===== src/rtl/wb_stage_nlane_if.sv =====
// +--------------------------------------------------------------------------+
// | wb_stage_nlane_if : completion-in / writeback-out bundle of wb_stage_nlane |
// | Revision: 1.0                                                            |
// +--------------------------------------------------------------------------+
`default_nettype none

interface wb_stage_nlane_if #(
    parameter int LANES = 2,
    parameter int XLEN  = 64,
    parameter int ILEN  = 32,
    parameter int SID_W = 4
);
    logic [LANES-1:0]           wb_valid_i;
    logic [LANES*5-1:0]         wb_rd_i;
    logic [LANES*XLEN-1:0]      wb_value_i;
    logic [LANES*ILEN-1:0]      wb_inst_i;
    logic [LANES*(SID_W+1)-1:0] wb_sid_i;
    logic [LANES-1:0]           wb_redirect_i;
    logic [LANES*XLEN-1:0]      wb_redirect_pc_i;
    logic                       flush_i;

    logic [LANES-1:0]           wb_valid_o;
    logic [LANES*5-1:0]         wb_rd_o;
    logic [LANES*XLEN-1:0]      wb_value_o;
    logic [LANES*ILEN-1:0]      wb_inst_o;
    logic [LANES*(SID_W+1)-1:0] wb_sid_o;
    logic                       redirect_o;
    logic [XLEN-1:0]            redirect_pc_o;
    logic [SID_W:0]             redirect_sid_o;
    logic [2:0]                 wb_count_o;

    modport slave (
        input  wb_valid_i, wb_rd_i, wb_value_i, wb_inst_i, wb_sid_i,
               wb_redirect_i, wb_redirect_pc_i, flush_i,
        output wb_valid_o, wb_rd_o, wb_value_o, wb_inst_o, wb_sid_o,
               redirect_o, redirect_pc_o, redirect_sid_o, wb_count_o
    );

    modport master (
        output wb_valid_i, wb_rd_i, wb_value_i, wb_inst_i, wb_sid_i,
               wb_redirect_i, wb_redirect_pc_i, flush_i,
        input  wb_valid_o, wb_rd_o, wb_value_o, wb_inst_o, wb_sid_o,
               redirect_o, redirect_pc_o, redirect_sid_o, wb_count_o
    );
endinterface

`default_nettype wire


===== src/rtl/wb_stage_nlane.sv =====
// +--------------------------------------------------------------------------+
// | wb_stage_nlane : N-lane writeback register with oldest-first redirect     |
// | Revision: 1.0                                                            |
// +--------------------------------------------------------------------------+
`default_nettype none

module wb_stage_nlane #(
    parameter int LANES       = 2,
    parameter int XLEN        = 64,
    parameter int ILEN        = 32,
    parameter int SID_W       = 4,
    parameter int REDIRECT_EN = 1
) (
    input  logic              clk,
    input  logic              rst_n,
    wb_stage_nlane_if.slave   bus
);
    localparam int SW     = SID_W + 1;
    localparam bit RDR_EN = (REDIRECT_EN != 0);

    typedef enum logic [0:0] {
        NORMAL = 1'b0,
        SQUASH = 1'b1
    } state_e;

    state_e                     state_q, state_d;
    logic [LANES-1:0]           valid_q;
    logic [2:0]                 count_q;
    logic                       redirect_q;
    logic [XLEN-1:0]            rpc_q;
    logic [SW-1:0]              rsid_q;
    logic [LANES-1:0][4:0]      rd_q;
    logic [LANES-1:0][XLEN-1:0] value_q;
    logic [LANES-1:0][ILEN-1:0] inst_q;
    logic [LANES-1:0][SW-1:0]   sid_q;

    logic [LANES-1:0][SW-1:0]   w_sid;
    logic [LANES-1:0][XLEN-1:0] w_pc;
    logic [LANES-1:0]           w_pre;
    logic [LANES-1:0]           w_keep;
    logic                       w_found;
    logic [SW-1:0]              w_best_sid;
    logic [XLEN-1:0]            w_best_pc;
    logic [2:0]                 w_cnt;

    // Wrap-aware age compare: a is older than b.
    function automatic logic older(input logic [SW-1:0] a, input logic [SW-1:0] b);
        if (a[SW-1] == b[SW-1]) return a[SW-2:0] < b[SW-2:0];
        else                    return a[SW-2:0] > b[SW-2:0];
    endfunction

    generate
        for (genvar k = 0; k < LANES; k++) begin : g_lane
            assign w_sid[k] = bus.wb_sid_i[k*SW +: SW];
            assign w_pc[k]  = bus.wb_redirect_pc_i[k*XLEN +: XLEN];
        end
    endgenerate

    always_comb begin
        w_pre      = '0;
        w_keep     = '0;
        w_found    = 1'b0;
        w_best_sid = '0;
        w_best_pc  = '0;
        w_cnt      = '0;
        state_d    = state_q;

        // Filter against the pre-flush state, even in the flush cycle.
        for (int k = 0; k < LANES; k++) begin
            w_pre[k] = bus.wb_valid_i[k] &&
                       !(RDR_EN && state_q == SQUASH && older(rsid_q, w_sid[k]));
        end

        // Strict compare keeps the lowest index on an (illegal) age tie.
        for (int k = 0; k < LANES; k++) begin
            if (RDR_EN && w_pre[k] && bus.wb_redirect_i[k] &&
                (!w_found || older(w_sid[k], w_best_sid))) begin
                w_found    = 1'b1;
                w_best_sid = w_sid[k];
                w_best_pc  = w_pc[k];
            end
        end

        for (int k = 0; k < LANES; k++) begin
            w_keep[k] = w_pre[k] && !(w_found && older(w_best_sid, w_sid[k]));
            w_cnt     = w_cnt + 3'(w_keep[k]);
        end

        if (w_found)
            state_d = SQUASH;
        else if (state_q == SQUASH && bus.flush_i)
            state_d = NORMAL;
    end

    always_ff @(posedge clk or negedge rst_n) begin
        if (!rst_n) begin
            state_q    <= NORMAL;
            valid_q    <= '0;
            count_q    <= '0;
            redirect_q <= 1'b0;
            rpc_q      <= '0;
            rsid_q     <= '0;
        end else begin
            state_q    <= state_d;
            valid_q    <= w_keep;
            count_q    <= w_cnt;
            redirect_q <= w_found;
            if (w_found) begin
                rpc_q  <= w_best_pc;
                rsid_q <= w_best_sid;
            end
        end
    end

    // Payload needs no reset; it is qualified by valid_q downstream.
    always_ff @(posedge clk) begin
        for (int k = 0; k < LANES; k++) begin
            if (bus.wb_valid_i[k]) begin
                rd_q[k]    <= bus.wb_rd_i[k*5 +: 5];
                value_q[k] <= bus.wb_value_i[k*XLEN +: XLEN];
                inst_q[k]  <= bus.wb_inst_i[k*ILEN +: ILEN];
                sid_q[k]   <= w_sid[k];
            end
        end
    end

    assign bus.wb_valid_o     = valid_q;
    assign bus.wb_count_o     = count_q;
    assign bus.wb_rd_o        = rd_q;
    assign bus.wb_value_o     = value_q;
    assign bus.wb_inst_o      = inst_q;
    assign bus.wb_sid_o       = sid_q;
    assign bus.redirect_o     = redirect_q & RDR_EN;
    assign bus.redirect_pc_o  = rpc_q;
    assign bus.redirect_sid_o = rsid_q;
endmodule

`default_nettype wire


===== src/flat_wrapper.sv =====
// flat-port wrapper written by rule: the top's interface ports become plain ports
module wb_stage_nlane_flat 
#(
    parameter int LANES       = 2,
    parameter int XLEN        = 64,
    parameter int ILEN        = 32,
    parameter int SID_W       = 4,
    parameter int REDIRECT_EN = 1
)
  (clk, rst_n, bus_wb_valid_i, bus_wb_rd_i, bus_wb_value_i, bus_wb_inst_i, bus_wb_sid_i, bus_wb_redirect_i, bus_wb_redirect_pc_i, bus_flush_i, bus_wb_valid_o, bus_wb_rd_o, bus_wb_value_o, bus_wb_inst_o, bus_wb_sid_o, bus_redirect_o, bus_redirect_pc_o, bus_redirect_sid_o, bus_wb_count_o);
  wb_stage_nlane_if #(.LANES(LANES), .XLEN(XLEN), .ILEN(ILEN), .SID_W(SID_W)) bus_i ();
  input  logic clk;
  input  logic rst_n;
  input wire logic [$bits(bus_i.wb_valid_i)-1:0] bus_wb_valid_i;
  input wire logic [$bits(bus_i.wb_rd_i)-1:0] bus_wb_rd_i;
  input wire logic [$bits(bus_i.wb_value_i)-1:0] bus_wb_value_i;
  input wire logic [$bits(bus_i.wb_inst_i)-1:0] bus_wb_inst_i;
  input wire logic [$bits(bus_i.wb_sid_i)-1:0] bus_wb_sid_i;
  input wire logic [$bits(bus_i.wb_redirect_i)-1:0] bus_wb_redirect_i;
  input wire logic [$bits(bus_i.wb_redirect_pc_i)-1:0] bus_wb_redirect_pc_i;
  input wire logic [$bits(bus_i.flush_i)-1:0] bus_flush_i;
  output wire logic [$bits(bus_i.wb_valid_o)-1:0] bus_wb_valid_o;
  output wire logic [$bits(bus_i.wb_rd_o)-1:0] bus_wb_rd_o;
  output wire logic [$bits(bus_i.wb_value_o)-1:0] bus_wb_value_o;
  output wire logic [$bits(bus_i.wb_inst_o)-1:0] bus_wb_inst_o;
  output wire logic [$bits(bus_i.wb_sid_o)-1:0] bus_wb_sid_o;
  output wire logic [$bits(bus_i.redirect_o)-1:0] bus_redirect_o;
  output wire logic [$bits(bus_i.redirect_pc_o)-1:0] bus_redirect_pc_o;
  output wire logic [$bits(bus_i.redirect_sid_o)-1:0] bus_redirect_sid_o;
  output wire logic [$bits(bus_i.wb_count_o)-1:0] bus_wb_count_o;
  assign bus_i.wb_valid_i = bus_wb_valid_i;
  assign bus_i.wb_rd_i = bus_wb_rd_i;
  assign bus_i.wb_value_i = bus_wb_value_i;
  assign bus_i.wb_inst_i = bus_wb_inst_i;
  assign bus_i.wb_sid_i = bus_wb_sid_i;
  assign bus_i.wb_redirect_i = bus_wb_redirect_i;
  assign bus_i.wb_redirect_pc_i = bus_wb_redirect_pc_i;
  assign bus_i.flush_i = bus_flush_i;
  assign bus_wb_valid_o = bus_i.wb_valid_o;
  assign bus_wb_rd_o = bus_i.wb_rd_o;
  assign bus_wb_value_o = bus_i.wb_value_o;
  assign bus_wb_inst_o = bus_i.wb_inst_o;
  assign bus_wb_sid_o = bus_i.wb_sid_o;
  assign bus_redirect_o = bus_i.redirect_o;
  assign bus_redirect_pc_o = bus_i.redirect_pc_o;
  assign bus_redirect_sid_o = bus_i.redirect_sid_o;
  assign bus_wb_count_o = bus_i.wb_count_o;
  wb_stage_nlane #(.LANES(LANES), .XLEN(XLEN), .ILEN(ILEN), .SID_W(SID_W), .REDIRECT_EN(REDIRECT_EN)) u_core (.clk(clk), .rst_n(rst_n), .bus(bus_i));
endmodule

===== config.mk =====
export PLATFORM = asap7
export DESIGN_NAME = wb_stage_nlane_flat
export DESIGN_NICKNAME = d
export VERILOG_FILES = /design/src/rtl/wb_stage_nlane_if.sv /design/src/rtl/wb_stage_nlane.sv /design/src/flat_wrapper.sv
export SDC_FILE = /design/constraint.sdc
export NUM_CORES = 1
export LEC_CHECK = 0
export ABC_CLOCK_PERIOD_IN_PS = 700
export BUFFER_PORTS_ARGS = -buffer_cell BUFx2_ASAP7_75t_R
export CELL_PAD_IN_SITES_DETAIL_PLACEMENT = 1
export CELL_PAD_IN_SITES_GLOBAL_PLACEMENT = 2
export CORE_ASPECT_RATIO = 1.4
export CORE_UTILIZATION = 29
export CORNER = TC
export DETAILED_ROUTE_END_ITERATION = 8
export PLACE_DENSITY = 0.84
export REMOVE_ABC_BUFFERS = 1
export SYNTH_ARGS = -nofsm -noshare
export SYNTH_HDL_FRONTEND = slang
export SYNTH_SLANG_ARGS = --single-unit

===== constraint.sdc =====
# times in ps, capacitances in fF
create_clock -name clk -period 700 [get_ports clk]
set_input_delay 105 -clock clk [delete_from_list [all_inputs] [get_ports clk]]
set_output_delay 105 -clock clk [all_outputs]
set_load 1 [all_outputs]

== Word level (Yosys, flattened, before mapping) ==
Index checks and enable logic that the tools add are counted.

* Word-level logic and storage cells: 62
* Output and inout port bits: 287
* Bits in registers: 288
* Input bits: 347

* $add $sub $neg: 1
* $lt $le $gt $ge: 10
* Mux-type cells: 13
* Eq/ne operators: 5
* Reduce and logical (&&, ||, !) cells: 19

{| class="wikitable"
|+ Operators by type and width
! kind !! number
|-
| 2-to-1 mux 64 bit || 2
|-
| greater-than comparator 4 bit || 5
|-
| less-than comparator 4 bit || 5
|-
| logical AND 1 bit || 12
|-
| 2-to-1 mux 5 bit || 2
|-
| 2-to-1 mux 1 bit || 9
|-
| equality test 1 bit || 5
|-
| logical NOT 1 bit || 5
|-
| adder 1 x 1 -> 2 bit || 1
|-
| nonzero test 2 bit || 1
|-
| logical OR 1 bit || 1
|}

== Logic depth before layout (Yosys ltp) ==
Gate-level depths: netlist of the first run.

* Word-level depth: 18
* Depth in mapped cells: 14
* Depth with buffers taken out: 11

== Worst setup path after synthesis of the first run ==
OpenSTA, ideal clock, no wires.

* Kind: in2reg
* Start: input port bus_wb_sid_i[3]
* End: register u_core.count_q[0] (netlist: u_core.bus.wb_count_o[0])
* Path buffers: 2
* Setup time: 26.5 ps
* Data required time: 673.5 ps
* Setup slack: 133.3 ps
* Cell stages on the path: 13
* Data arrival time: 540.2 ps
* Cells stage by stage: BUFx4f XOR2x2 AND5x1 OR5x1 BUFx6f AO33x2 OR4x1 AOI211x1 AOI221x1 OA211x2 AO221x1 AO221x1 NAND3x1

* Word-level cells in the longest chain between the ends: 18
* Elaborated cells between the ends (all ways): 33
* Classes of those cells: add/sub: 1; order compare: 8; eq/ne: 3; mux: 8; reduce/logical: 13

{| class="wikitable"
|+ Ends and longest elaborated chain
! item !! line !! text
|-
| from (decl) || flat_wrapper.sv:18 || <nowiki>input wire logic [$bits(bus_i.wb_sid_i)-1:0] bus_wb_sid_i;</nowiki>
|-
| greater-than comparator 4 bit or less-than comparator 4 bit (tied branches) || wb_stage_nlane.sv:49, wb_stage_nlane.sv:48 ||
|-
| 2-to-1 mux 1 bit || wb_stage_nlane.sv:48 || <nowiki>if (a[SW-1] == b[SW-1]) return a[SW-2:0] < b[SW-2:0];</nowiki>
|-
| logical AND 1 bit || wb_stage_nlane.sv:71 || <nowiki>!(RDR_EN && state_q == SQUASH && older(rsid_q, w_sid[k]));</nowiki>
|-
| logical NOT 1 bit || wb_stage_nlane.sv:71 ||
|-
| logical AND 1 bit || wb_stage_nlane.sv:70 || <nowiki>w_pre[k] = bus.wb_valid_i[k] &&</nowiki>
|-
| logical AND 1 bit || wb_stage_nlane.sv:76 || <nowiki>if (RDR_EN && w_pre[k] && bus.wb_redirect_i[k] &&</nowiki>
|-
| 2-to-1 mux 5 bit || wb_stage_nlane.sv:76 ||
|-
| greater-than comparator 4 bit, or another cell as far along || wb_stage_nlane.sv:49 || <nowiki>else return a[SW-2:0] > b[SW-2:0];</nowiki>
|-
| [3 not listed] || - ||
|-
| 2-to-1 mux 5 bit || wb_stage_nlane.sv:76 ||
|-
| greater-than comparator 4 bit, or another cell as far along || wb_stage_nlane.sv:49 ||
|-
| 2-to-1 mux 1 bit || wb_stage_nlane.sv:48 ||
|-
| logical AND 1 bit || wb_stage_nlane.sv:85 || <nowiki>w_keep[k] = w_pre[k] && !(w_found && older(w_best_sid, w_sid[k]));</nowiki>
|-
| logical NOT 1 bit || wb_stage_nlane.sv:85 ||
|-
| logical AND 1 bit || wb_stage_nlane.sv:85 ||
|-
| adder 1 x 1 -> 2 bit * || wb_stage_nlane.sv:86 || <nowiki>w_cnt = w_cnt + 3'(w_keep[k]);</nowiki>
|-
| named net u_core.w_cnt[0] || wb_stage_nlane.sv:44 || <nowiki>logic [2:0] w_cnt;</nowiki>
|-
| to (signal assigned) || wb_stage_nlane.sv:106 || <nowiki>count_q <= w_cnt;</nowiki>
|-
| to (decl) || wb_stage_nlane.sv:28 || <nowiki>logic [2:0] count_q;</nowiki>
|}

The timed path passes the listed nets; every way through them passes the cells marked *.
A chain may end at the register's enable or synchronous reset.

== Final worst setup path of the first run ==
* Start: register u_core.rsid_q[1] (netlist: u_core.bus.redirect_sid_o[1])
* End: register u_core.rpc_q[44] (netlist: u_core.bus.redirect_pc_o[44])

* Word-level cells in the longest chain between the ends: 12
* Elaborated cells between the ends (all ways): 26
* Classes of those cells: order compare: 6; eq/ne: 1; mux: 8; reduce/logical: 11

{| class="wikitable"
|+ Ends and longest elaborated chain
! item !! line !! text
|-
| from (decl) || wb_stage_nlane.sv:31 || <nowiki>logic [SW-1:0] rsid_q;</nowiki>
|-
| from (signal assigned) || wb_stage_nlane.sv:110 || <nowiki>rsid_q <= w_best_sid;</nowiki>
|-
| greater-than comparator 4 bit or less-than comparator 4 bit (tied branches) || wb_stage_nlane.sv:49, wb_stage_nlane.sv:48 ||
|-
| 2-to-1 mux 1 bit || wb_stage_nlane.sv:48 ||
|-
| logical AND 1 bit || wb_stage_nlane.sv:71 ||
|-
| logical NOT 1 bit || wb_stage_nlane.sv:71 ||
|-
| logical AND 1 bit || wb_stage_nlane.sv:70 ||
|-
| logical AND 1 bit || wb_stage_nlane.sv:76 ||
|-
| 2-to-1 mux 5 bit || wb_stage_nlane.sv:76 ||
|-
| greater-than comparator 4 bit, or another cell as far along || wb_stage_nlane.sv:49 ||
|-
| 2-to-1 mux 1 bit || wb_stage_nlane.sv:48 ||
|-
| logical OR 1 bit || wb_stage_nlane.sv:77 || <nowiki>(!w_found || older(w_sid[k], w_best_sid))) begin</nowiki>
|-
| logical AND 1 bit || wb_stage_nlane.sv:76 ||
|-
| 2-to-1 mux 64 bit or 2-to-1 mux 1 bit (tied branches) || wb_stage_nlane.sv:76 ||
|-
| to (signal assigned) || wb_stage_nlane.sv:109 || <nowiki>rpc_q <= w_best_pc;</nowiki>
|-
| to (decl) || wb_stage_nlane.sv:30 || <nowiki>logic [XLEN-1:0] rpc_q;</nowiki>
|}

Several ways; a longest one is shown, not always the timed one.

==> results_dict.tcl, run 1 <==
set metrics [dict create \
    power.switching_mw 0.462 \
    hold_viol_final 0 \
    m3_length_mm 2.17 \
    cts_setup_buffers 0 \
    cts_htree_levels 1 \
    io-pin-count 634 \
    clockRootBuffer "BUFx8" \
    hold_buffers 0 \
    ys_ff_latch 287 \
    ir_drop_mv 2.71 \
    diodes 0 \
    synth.area.top_cells "DFFHQNx1 (35%), DFFASRHQNx1 (16%), AO21x1 (14%)" \
    finalCritPeriodShare 0.859 \
    power_frac_clock 0.255 \
    cp_data_required_time_ps 766 \
    slew_headroom 0.165 \
    power.switching_fraction 0.305 \
    critPathLaunchType "flip-flop" \
    min_period_ps 601 \
    postLayoutCoreUtil 0.387 \
    yosysWarnings 1 \
    pwr-share-seq 0.431 \
    routed_via_density 6.20 \
    netlist_area_um2 177 \
    numPortBuffers 632 \
    r2r_setup_slack_ps 99 \
    cts_sinks 287 \
    avgSynthCellArea_um2 0.131 \
    fp-row-count 108 \
    pre_cts_ws_ps 69.0 \
    grt-busiest-layer "M2" \
    grt.overflow.total 0 \
    grt_pass1_vias 14000 \
    antenna_left 0 \
    clock_latency_ps 87 \
    hold_end "u_core.state_q" \
    critPathKind "flip-flop to flip-flop" \
    ff_latch_area_um2 90.3 \
    start_util 0.292 \
    layout.nets 2355 \
    power_density_nw_per_um2 6450 \
    yosysTopAreaCellShare 0.349 \
    path_max_fanout 48 \
    wl_m4_um 815 \
    route.layer.m2.wl_mm 1.92 \
    tightest_slew_ps 267 \
    gp_congestion 0.590 \
    power.leakage_nw 174 \
    drive_gt1_frac 0.365 \
    first_iter_violations 346 \
    m4_usage 0.0601 \
    dieArea_um2 716 \
    hold_depth 2 \
    finalSetupViolCount 0 \
    timing.final.ws_setup_ps 98.5 \
    use_m3 0.154 \
    nFillCells 3825 \
    wl_per_cell_um 2.44 \
    place_hpwl_mm 4.33 \
    areaGrowthSynthToFinish_pct 32.6 \
    outcome "completed" \
    multi_input_area_um2 67.4 \
    vias 13800 \
    r2r-start "u_core.bus.redirect_sid_o[1]" \
    rsz0062_at_grt "false" \
    slew_viol_final 0 \
    synth_top_area_cell "DFFHQNx1" \
    clk_pin_slew_worst_paths_ps 19 \
    tritoncts "built" \
    setup-tns-final_ps 0 \
    hold_path_class "input pin to flip-flop" \
    internal_power_mw 1.05 \
    numCtsBuffers 17 \
    synthDistinctLibCells 43 \
    core_um2 608 \
    reg2reg_to "u_core.bus.redirect_pc_o[44]" \
    skew_ps 6.35 \
    crit_path_end_kind "flip-flop" \
    grt_max_degree 119 \
    ys_seq_area_frac 0.509 \
    cts_buffer_depth 3 \
    wl_mm 5.44 \
    synthFlopType "DFFHQNx1" \
    async_flop_share 0.261 \
    grt_pass1_wl_mm 8.02 \
    combPwrFrac 0.315 \
    cts_resized 0 \
    worst_ep_arrival_time_ps 667 \
    fmax_mhz 1660 \
    remaining_drc_errors 0 \
    m2_usage 0.178 \
    min-delay-start "bus_flush_i" \
    die_w_um 22.9 \
    ff2ff_path_depth 10 \
    cap_viol_max_count 0 \
    drt_pass1_iterations 4 \
    die_y_um 31.3 \
    grt_usage 0.0885 \
    netlist_instances 1356 \
]
logic make-up (layout without fill, tap and decap cells):
logic type | Yosys count | after routing | share of synthesized area
xor gates and xnor gates | 14 | 14 | 0.0127
DFF | 287 | 287 | 0.509
and+or+nand+nor | 274 | 274 | 0.139
AOI/OAI and AO/OA | 392 | 392 | 0.226
adders and majority gates | 3 | 3 | 0.00222
other | 2 | 76 | 0.000493
buffers and inverters | 384 | 972 | 0.111
area by class of cell:
type | instances | share of cell area
tie cells | 76 | 0.0141
multi-input cells | 683 | 0.287
clock inverters | 5 | 0.00273
clock buffers | 24 | 0.0287
inverters | 300 | 0.0558
flip-flops and latches | 287 | 0.384
repair buffers | 643 | 0.201
well taps | 216 | 0.0268
cells in the mapped netlist (2+ instances only):
cell and count:
AND2x2 8, AND3x1 4, AND4x1 5, AND5x1 4, AO211x2 2, AO21x1 279, AO221x1 2, AO222x2 4
AO22x1 67, AO31x2 3, AOI211x1 3, AOI21x1 2, AOI22x1 3, BUFx2 76, BUFx3 2, BUFx4f 2
BUFx6f 4, DFFASRHQNx1 75, DFFHQNx1 212, INVx1 300, MAJx2 3, NAND2x1 15, NAND3x1 3, NOR2x1 214
OA211x2 8, OA21x2 9, OA31x2 3, OAI21x1 3, OR2x2 7, OR3x1 3, OR4x1 6, OR5x1 2
XNOR2x2 6, XOR2x2 8
cells in the final DEF, fill, tap and decap left out, drive strengths merged, types with 9 or more instances in the layout:
| master | Yosys | routed |
|---|---|---|
| BUF | 84 | 667 |
| AO22 | 67 | 67 |
| TIEHI | 1 | 75 |
| AO21 | 279 | 279 |
| NOR2 | 214 | 214 |
| DFFHQN | 212 | 212 |
| OA21 | 9 | 9 |
| NAND2 | 15 | 15 |
| DFFASRHQN | 75 | 75 |
| INV | 300 | 304 |
metrics by stage:
step	std cells	hold WS (ps)	area [um^2]	power, mW
floorplan	1346	62.7	174	0.938
global placement	2205	67.1	228	1.14
detailed placement	2205	67.1	228	1.15
CTS	2234	19.7	235	1.53
global route	2234	21.5	235	1.57
finish	2234	26.8	235	1.52
metal layers:
layer / part of all wire / up-vias
M1: - / 5477
M5: 0.097 / 0
M2: 0.35 / 7052
M4: 0.15 / 346
M3: 0.40 / 970
M7: 0 / -
M6: 0 / 0
flip-flops by register name, indices dropped and copies added, names as in the netlist:
signal                     count
u_core.bus.wb_value_o        128
u_core.bus.redirect_pc_o      64
u_core.bus.wb_inst_o          64
u_core.bus.wb_rd_o            10
u_core.bus.wb_sid_o           10
u_core.bus.redirect_sid_o      5
u_core.bus.wb_count_o          2
u_core.bus.wb_valid_o          2
u_core.bus.redirect_o          1
u_core.state_q                 1
worst max-delay path, cell delays in order (launching register included):
cell and delay, ps:
DFFASRHQNx1 94, OR2x6 45, AND5x1 30, OR5x1 74
AO33x2 56, OR4x1 48, AOI211x1 42, OA21x2 68
BUFx6f 47, AO22x1 38, AO21x1 18
power groups by stage:
stage	Clock (mW)	Sequential [mW]	Combinational (mW)
floorplan	0	0.660	0.278
global placement	0	0.666	0.475
detailed placement	0	0.668	0.481
CTS	0.393	0.655	0.483
global route	0.406	0.658	0.506
finish	0.386	0.653	0.477
worst max-delay path by stage:
| stage | from | cells past startpoint | slack [ps] | endpoint |
|---|---|---|---|---|
| floorplan | bus_wb_sid_i[0] | 10 | 50 | u_core.bus.wb_count_o[0] |
| global placement | bus_wb_sid_i[2] | 11 | 79 | u_core.bus.wb_count_o[1] |
| detailed placement | bus_wb_sid_i[2] | 12 | 69 | u_core.bus.redirect_pc_o[40] |
| CTS | u_core.bus.redirect_sid_o[1] | 10 | 109 | u_core.bus.redirect_pc_o[44] |
| global route | u_core.bus.redirect_sid_o[1] | 10 | 82 | u_core.bus.redirect_pc_o[44] |
| finish | u_core.bus.redirect_sid_o[1] | 10 | 99 | u_core.bus.redirect_pc_o[44] |
No activity file was read; power rests on OpenSTA's default activity.
==> run 2: changes to the inputs <==
--- a/config.mk
+++ b/config.mk
@@ -13,8 +13,9 @@
 export CORE_UTILIZATION = 29
 export CORNER = TC
 export DETAILED_ROUTE_END_ITERATION = 8
-export PLACE_DENSITY = 0.84
+export PLACE_DENSITY = 0.9
 export REMOVE_ABC_BUFFERS = 1
+export SLEW_MARGIN = 30
 export SYNTH_ARGS = -nofsm -noshare
 export SYNTH_HDL_FRONTEND = slang
 export SYNTH_SLANG_ARGS = --single-unit
==> run 2 against run 1 <==
  * Sequential power hardly changed
  * Worst setup slack better by 15 ps
  * Cell area is 0.32% higher
  * Register-to-register slack better by 15 ps
  * Sequential share of layout area is 0.12 points lower
  * Clock power is 6.5% lower
  * Die area stayed put
  * Via count is 0.62% higher
  * Clock skew is 1.4 ps lower
  * First-iteration DRC count is 17% higher
  * Flip-flop and latch count stayed put
  * Critical path type unchanged
  * Largest cell class unchanged
==> results_dict.tcl, run 2 (same netlist as run 1, synthesis figures left out) <==
set metrics [dict create \
    r2r_setup_slack_ps 113 \
    whs_ps 27.3 \
    critPathKind "flip-flop to flip-flop" \
    grt_max_degree 112 \
    routed_via_density 6.23 \
    cpMostUsedCell "AO21x1" \
    timing.final.ws_setup_ps 113 \
    finalCritPeriodShare 0.838 \
    setup-tns-final_ps 0 \
    power.leakage_nw 175 \
    first_iter_violations 405 \
    final_common_cell "BUFx2" \
    clockRootBuffer "BUFx8" \
    nFillCells 3819 \
    areaGrowthSynthToFinish_pct 33.0 \
    fmax_mhz 1700 \
    hold_viol_final 0 \
    multi_input_area_um2 67.4 \
    postLayoutCoreUtil 0.388 \
    path_max_fanout 44 \
    ff_latch_area_um2 90.3 \
    pre_cts_ws_ps 66.3 \
    grt.overflow.total 0 \
    layout_common_cells "BUFx2 (633), INVx1 (300), AO21x1 (279)" \
    wl_per_cell_um 2.42 \
    crit_path_end_kind "flip-flop" \
    remaining_drc_errors 0 \
    outcome "completed" \
    clock_latency_ps 86 \
    slew_viol_final 0 \
    grt_pass1_vias 14000 \
    clk_pin_slew_worst_paths_ps 17 \
    numCtsBuffers 17 \
    drt_pass1_iterations 4 \
    cp_data_required_time_ps 768 \
    tightest_slew_ps 189 \
    power_mw 1.49 \
    r2r-start "u_core.bus.redirect_sid_o[1]" \
    largest_register_ffs 128 \
    reg2reg_to "u_core.bus.redirect_pc_o[38]" \
    slew_headroom 0.411 \
    hold_buffers 0 \
    cts_sinks 287 \
    tritoncts "built" \
    crit_start "u_core.bus.redirect_sid_o[1]" \
    cts_buffer_depth 3 \
    place_hpwl_mm 4.32 \
    fp-row-count 108 \
    cts_resized 0 \
    hold_path_class "input pin to flip-flop" \
    slowest_delay_ps 93 \
    numPortBuffers 632 \
    min_period_ps 587 \
    grt_pass1_wl_mm 8.02 \
    critPathLaunchType "flip-flop" \
    cp_cell_sequence "OR2x6 -> AND5x1 -> OR5x1 -> AO33x2 -> OR4x1 -> AO21x1 -> OAI21x1 -> AND2x2 -> BUFx6f -> AO22x1 -> AO21x1" \
    io-pin-count 634 \
    vias 13900 \
    ir_drop_mv 2.71 \
    cts_htree_levels 1 \
    crit_end "u_core.bus.redirect_pc_o[38]" \
    finalSetupViolCount 0 \
    layout.nets 2357 \
    wl_mm 5.42 \
    power_density_nw_per_um2 6330 \
    start_util 0.292 \
    die_w_um 22.9 \
    slowest_stage "DFFASRHQNx1" \
    ff2ff_path_depth 11 \
    drive_gt1_frac 0.366 \
    grt_usage 0.0882 \
    worst_ep_arrival_time_ps 655 \
    cts_setup_buffers 0 \
    core_um2 608 \
    diodes 0 \
    cap_viol_max_count 0 \
    die_y_um 31.3 \
    skew_ps 5.00 \
    gp_congestion 0.606 \
    dieArea_um2 716 \
    rsz0062_at_grt "false" \
    antenna_left 0 \
]
==> run 2: cell count changes in the layout (fill, tap and decap cells not counted) <==
cell          change
BUFx6f            +1
BUFx2             +2
BUFx5             -1
BUFx8             +1
INVx2             -1
CKINVDCx5p33      +1
BUFx3             -3
BUFx24            -1
BUFx16f           +2
BUFx10            +1
==> run 2: how the worst min path moves through the flow <==
| stage | from | end | slack (ps) | cells after the start |
|---|---|---|---|---|
| detailed placement | u_core.bus.wb_value_o[91] | u_core.bus.wb_value_o[91] | 67 | 2 |
| global placement | u_core.bus.wb_value_o[105] | u_core.bus.wb_value_o[105] | 67 | 2 |
| finish | bus_flush_i | u_core.state_q | 27 | 2 |
| floorplan | u_core.state_q | u_core.state_q | 63 | 1 |
| CTS | bus_flush_i | u_core.state_q | 22 | 2 |
| global route | bus_flush_i | u_core.state_q | 20 | 2 |
==> run 2: worst max-delay path, delay by kind of cell, from the launching register on <==
kind                   cells  cell delay, ps
buffers and inverters      1              32
flip-flops                 1              93
AO/OA/AOI/OAI              5             182
AND/OR/NAND/NOR            5             239
==> run 2: stage by stage <==
stage | instances | area, um^2
6_report | 2236 | 236
4_1_cts | 2235 | 235
3_3_place_gp | 2204 | 228
5_1_grt | 2236 | 236
2_1_floorplan | 1346 | 174
3_5_place_dp | 2206 | 228
==> run 2: per-layer routing <==
metal | vias up | part of all wire | GRT usage | routed length [um]
M7 | - | 0 | 0 | 0
M6 | 0 | 0 | 0 | 0
M5 | 0 | 0.095 | 0.0491 | 516
M4 | 328 | 0.15 | 0.0618 | 823
M3 | 986 | 0.41 | 0.156 | 2220
M2 | 7136 | 0.34 | 0.172 | 1860
M1 | 5481 | - | - | -
==> run 2: cell type report <==
type | count | area share
well taps | 216 | 0.0267
multi-input cells | 683 | 0.286
inverters | 300 | 0.0556
repair buffers | 645 | 0.206
tie cells | 76 | 0.0141
clock buffers | 24 | 0.0258
clock inverters | 5 | 0.00383
flip-flops and latches | 287 | 0.383
==> run 2: power by group <==
group          leakage (nW)  switching, mW  internal (mW)  total (mW)
Sequential             61.5         0.0513          0.601       0.653
Combinational           103          0.233          0.247       0.480
Clock                  9.90          0.176          0.185       0.361
Total                   175          0.460           1.03        1.49
==> run 3: changes to the inputs <==
--- a/config.mk
+++ b/config.mk
@@ -5,15 +5,15 @@
 export SDC_FILE = /design/constraint.sdc
 export NUM_CORES = 1
 export LEC_CHECK = 0
-export ABC_CLOCK_PERIOD_IN_PS = 700
+export ABC_CLOCK_PERIOD_IN_PS = 473
 export BUFFER_PORTS_ARGS = -buffer_cell BUFx2_ASAP7_75t_R
 export CELL_PAD_IN_SITES_DETAIL_PLACEMENT = 1
 export CELL_PAD_IN_SITES_GLOBAL_PLACEMENT = 2
 export CORE_ASPECT_RATIO = 1.4
-export CORE_UTILIZATION = 29
+export CORE_UTILIZATION = 26
 export CORNER = TC
 export DETAILED_ROUTE_END_ITERATION = 8
-export PLACE_DENSITY = 0.9
+export PLACE_DENSITY = 0.86
 export REMOVE_ABC_BUFFERS = 1
 export SLEW_MARGIN = 30
 export SYNTH_ARGS = -nofsm -noshare
==> constraint.sdc (replaced) <==
# times in ps, capacitances in fF
create_clock -name clk -period 473 [get_ports clk]
set_input_delay 70.95 -clock clk [delete_from_list [all_inputs] [get_ports clk]]
set_output_delay 70.95 -clock clk [all_outputs]
set_load 1 [all_outputs]
==> run 3 against run 2 <==
  * Sequential power increased by 47%
  * Combinational power grew 71%
  * Clock power grew 54%
  * Critical path type unchanged
  * Worst hold slack worse by 18 ps
  * Flip-flop and latch count unchanged
  * The flow now finishes with violations (negative setup slack)
  * Clock skew is 0.82 ps higher
  * Power is 56% higher
  * First-iteration DRC count fell by 18%
  * Maximum frequency grew 17%
  * Cell area up 9.2%
  * Die area increased by 11%
==> results_dict.tcl, run 3 (same netlist as run 1, synthesis figures left out) <==
set metrics [dict create \
    layout.nets 2620 \
    setup-tns-final_ps -586 \
    crit_start "u_core.bus.redirect_sid_o[1]" \
    first_iter_violations 331 \
    cp_data_required_time_ps 543 \
    grt_max_degree 137 \
    fp-row-count 114 \
    timing.final.ws_setup_ps -28.2 \
    grt_pass1_vias 16000 \
    min_period_ps 501 \
    clockRootBuffer "BUFx8" \
    finalCritPeriodShare 1.06 \
    layout_common_cells "BUFx2 (832), INVx1 (300), AO21x1 (278)" \
    cap_viol_max_count 0 \
    final_common_cell "BUFx2" \
    skew_ps 5.81 \
    areaGrowthSynthToFinish_pct 45.2 \
    crit_path_end_kind "flip-flop" \
    numPortBuffers 632 \
    antenna_left 0 \
    drt_pass1_iterations 4 \
    cts_htree_levels 1 \
    tritoncts "built" \
    place_inst 2270 \
    slowest_delay_ps 72 \
    grt_usage 0.0886 \
    r2r_setup_slack_ps -28 \
    outcome "finished, violations left" \
    cp_cell_sequence "BUFx3 -> NAND2x2 -> AND5x2 -> BUFx6f -> BUFx6f -> AOI211x1 -> OR4x1 -> AOI22x1 -> AOI211x1 -> BUFx3 -> BUFx6f -> OA31x2 -> NAND3x1 -> OA31x2 -> AO221x1 -> AND3x2" \
    worst_ep_arrival_time_ps 571 \
    grt.overflow.total 0 \
    instances_no_fill 2512 \
    fmax_mhz 2000 \
    diodes 0 \
    slew_viol_final 0 \
    vias 15300 \
    io-pin-count 634 \
    r2r-start "u_core.bus.redirect_sid_o[1]" \
    route.layer.m2.wl_mm 2.05 \
    largest_register_ffs 128 \
    die_y_um 32.9 \
    drive_gt1_frac 0.441 \
    violations "negative setup slack" \
    wl_m4_um 798 \
    slowest_stage "DFFASRHQNx1" \
    start_util 0.262 \
    ff2ff_path_depth 16 \
    dieArea_um2 792 \
    tightest_slew_ps 199 \
    crit_end "u_core.bus.wb_count_o[1]" \
    m3_length_mm 2.72 \
    rsz0062_at_grt "true" \
    path_max_fanout 4 \
    reg2reg_to "u_core.bus.wb_count_o[1]" \
    critPathLaunchType "flip-flop" \
    numCtsBuffers 18 \
    power_density_nw_per_um2 9070 \
    hold_path_class "input pin to async pin" \
    slew_headroom 0.378 \
    wl_mm 6.00 \
    remaining_drc_errors 0 \
    finalSetupViolCount 68 \
    cts_sinks 287 \
    cts_buffer_depth 3 \
    critPathKind "flip-flop to flip-flop" \
    place_hpwl_mm 4.42 \
    cpMostUsedCell "BUFx6f" \
    power.leakage_nw 199 \
    gp_congestion 0.592 \
    hold_viol_final 0 \
    grt_pass1_wl_mm 8.96 \
    ir_drop_mv 7.08 \
    core_um2 678 \
    clock_latency_ps 89 \
    die_w_um 24.1 \
    wl_per_cell_um 2.39 \
    clk_pin_slew_worst_paths_ps 18 \
    routed_via_density 6.09 \
]
==> run 3: worst min path at each step <==
stage	from	endpoint	slack (ps)	cells after the start
after floorplan	rst_n	u_core.bus.redirect_o	50	0
after global placement	u_core.bus.wb_value_o[91]	u_core.bus.wb_value_o[91]	67	2
after detailed placement	u_core.bus.wb_value_o[105]	u_core.bus.wb_value_o[105]	67	2
after CTS	bus_wb_value_i[104]	u_core.bus.wb_value_o[104]	0.1	2
after global routing	bus_wb_sid_i[5]	u_core.bus.wb_sid_o[5]	5	2
final	rst_n	u_core.bus.redirect_pc_o[24]	9	2
==> run 3: timing repair <==
item	CTS	global route
pin swaps	19	18
hold buffers	200	1
setup buffers	4	3
gates resized for setup	2	7
hold endpoints to repair	199	1
setup endpoints to repair	72	69
==> run 3: power breakdown <==
group / switching (mW) / leakage, nW / internal [mW]
Sequential: 0.0691 / 61.5 / 0.890
Combinational: 0.383 / 127 / 0.438
Clock: 0.276 / 10.5 / 0.280
Total: 0.728 / 199 / 1.61
==> run 3: routing by layer <==
| metal | vias up | share of wire | GRT usage |
|---|---|---|---|
| M1 | 6008 | - | - |
| M2 | 7929 | 0.34 | 0.173 |
| M3 | 1038 | 0.45 | 0.175 |
| M4 | 328 | 0.13 | 0.0507 |
| M5 | 0 | 0.072 | 0.0373 |
| M6 | 0 | 0 | 0 |
| M7 | - | 0 | 0 |
==> run 3: final cells by class <==
cell class	instances	area [um^2]
Clock buffer	22	6.05
Fill cell	4204	421
Sequential cell	287	90.3
Inverter	300	13.1
Tap cell	228	6.65
Timing Repair Buffer	907	69.5
Multi-Input combinational cell	683	67.7
Clock inverter	9	1.08
Tie cell	76	3.32
==> run 3: per-stage QoR <==
stage	total power, mW	setup WS (ps)	cell area [um^2]	hold WS (ps)	util
2_1_floorplan	1.39	-172	174	49.8	-
3_3_place_gp	1.74	-43.4	233	66.6	0.344
3_5_place_dp	1.75	-52.7	233	67.3	0.344
4_1_cts	2.34	-24.9	256	0.138	0.377
5_1_grt	2.42	-39.2	258	5.38	0.380
6_report	2.34	-28.2	258	9.40	0.380
==> run 3: worst max-delay path, delay by kind of cell (launching register included) <==
family	cells	cell delay (ps)
AOI/OAI and AO/OA	6	143
buffers and inverters	5	112
DFF	1	72
and+or+nand+nor	5	153
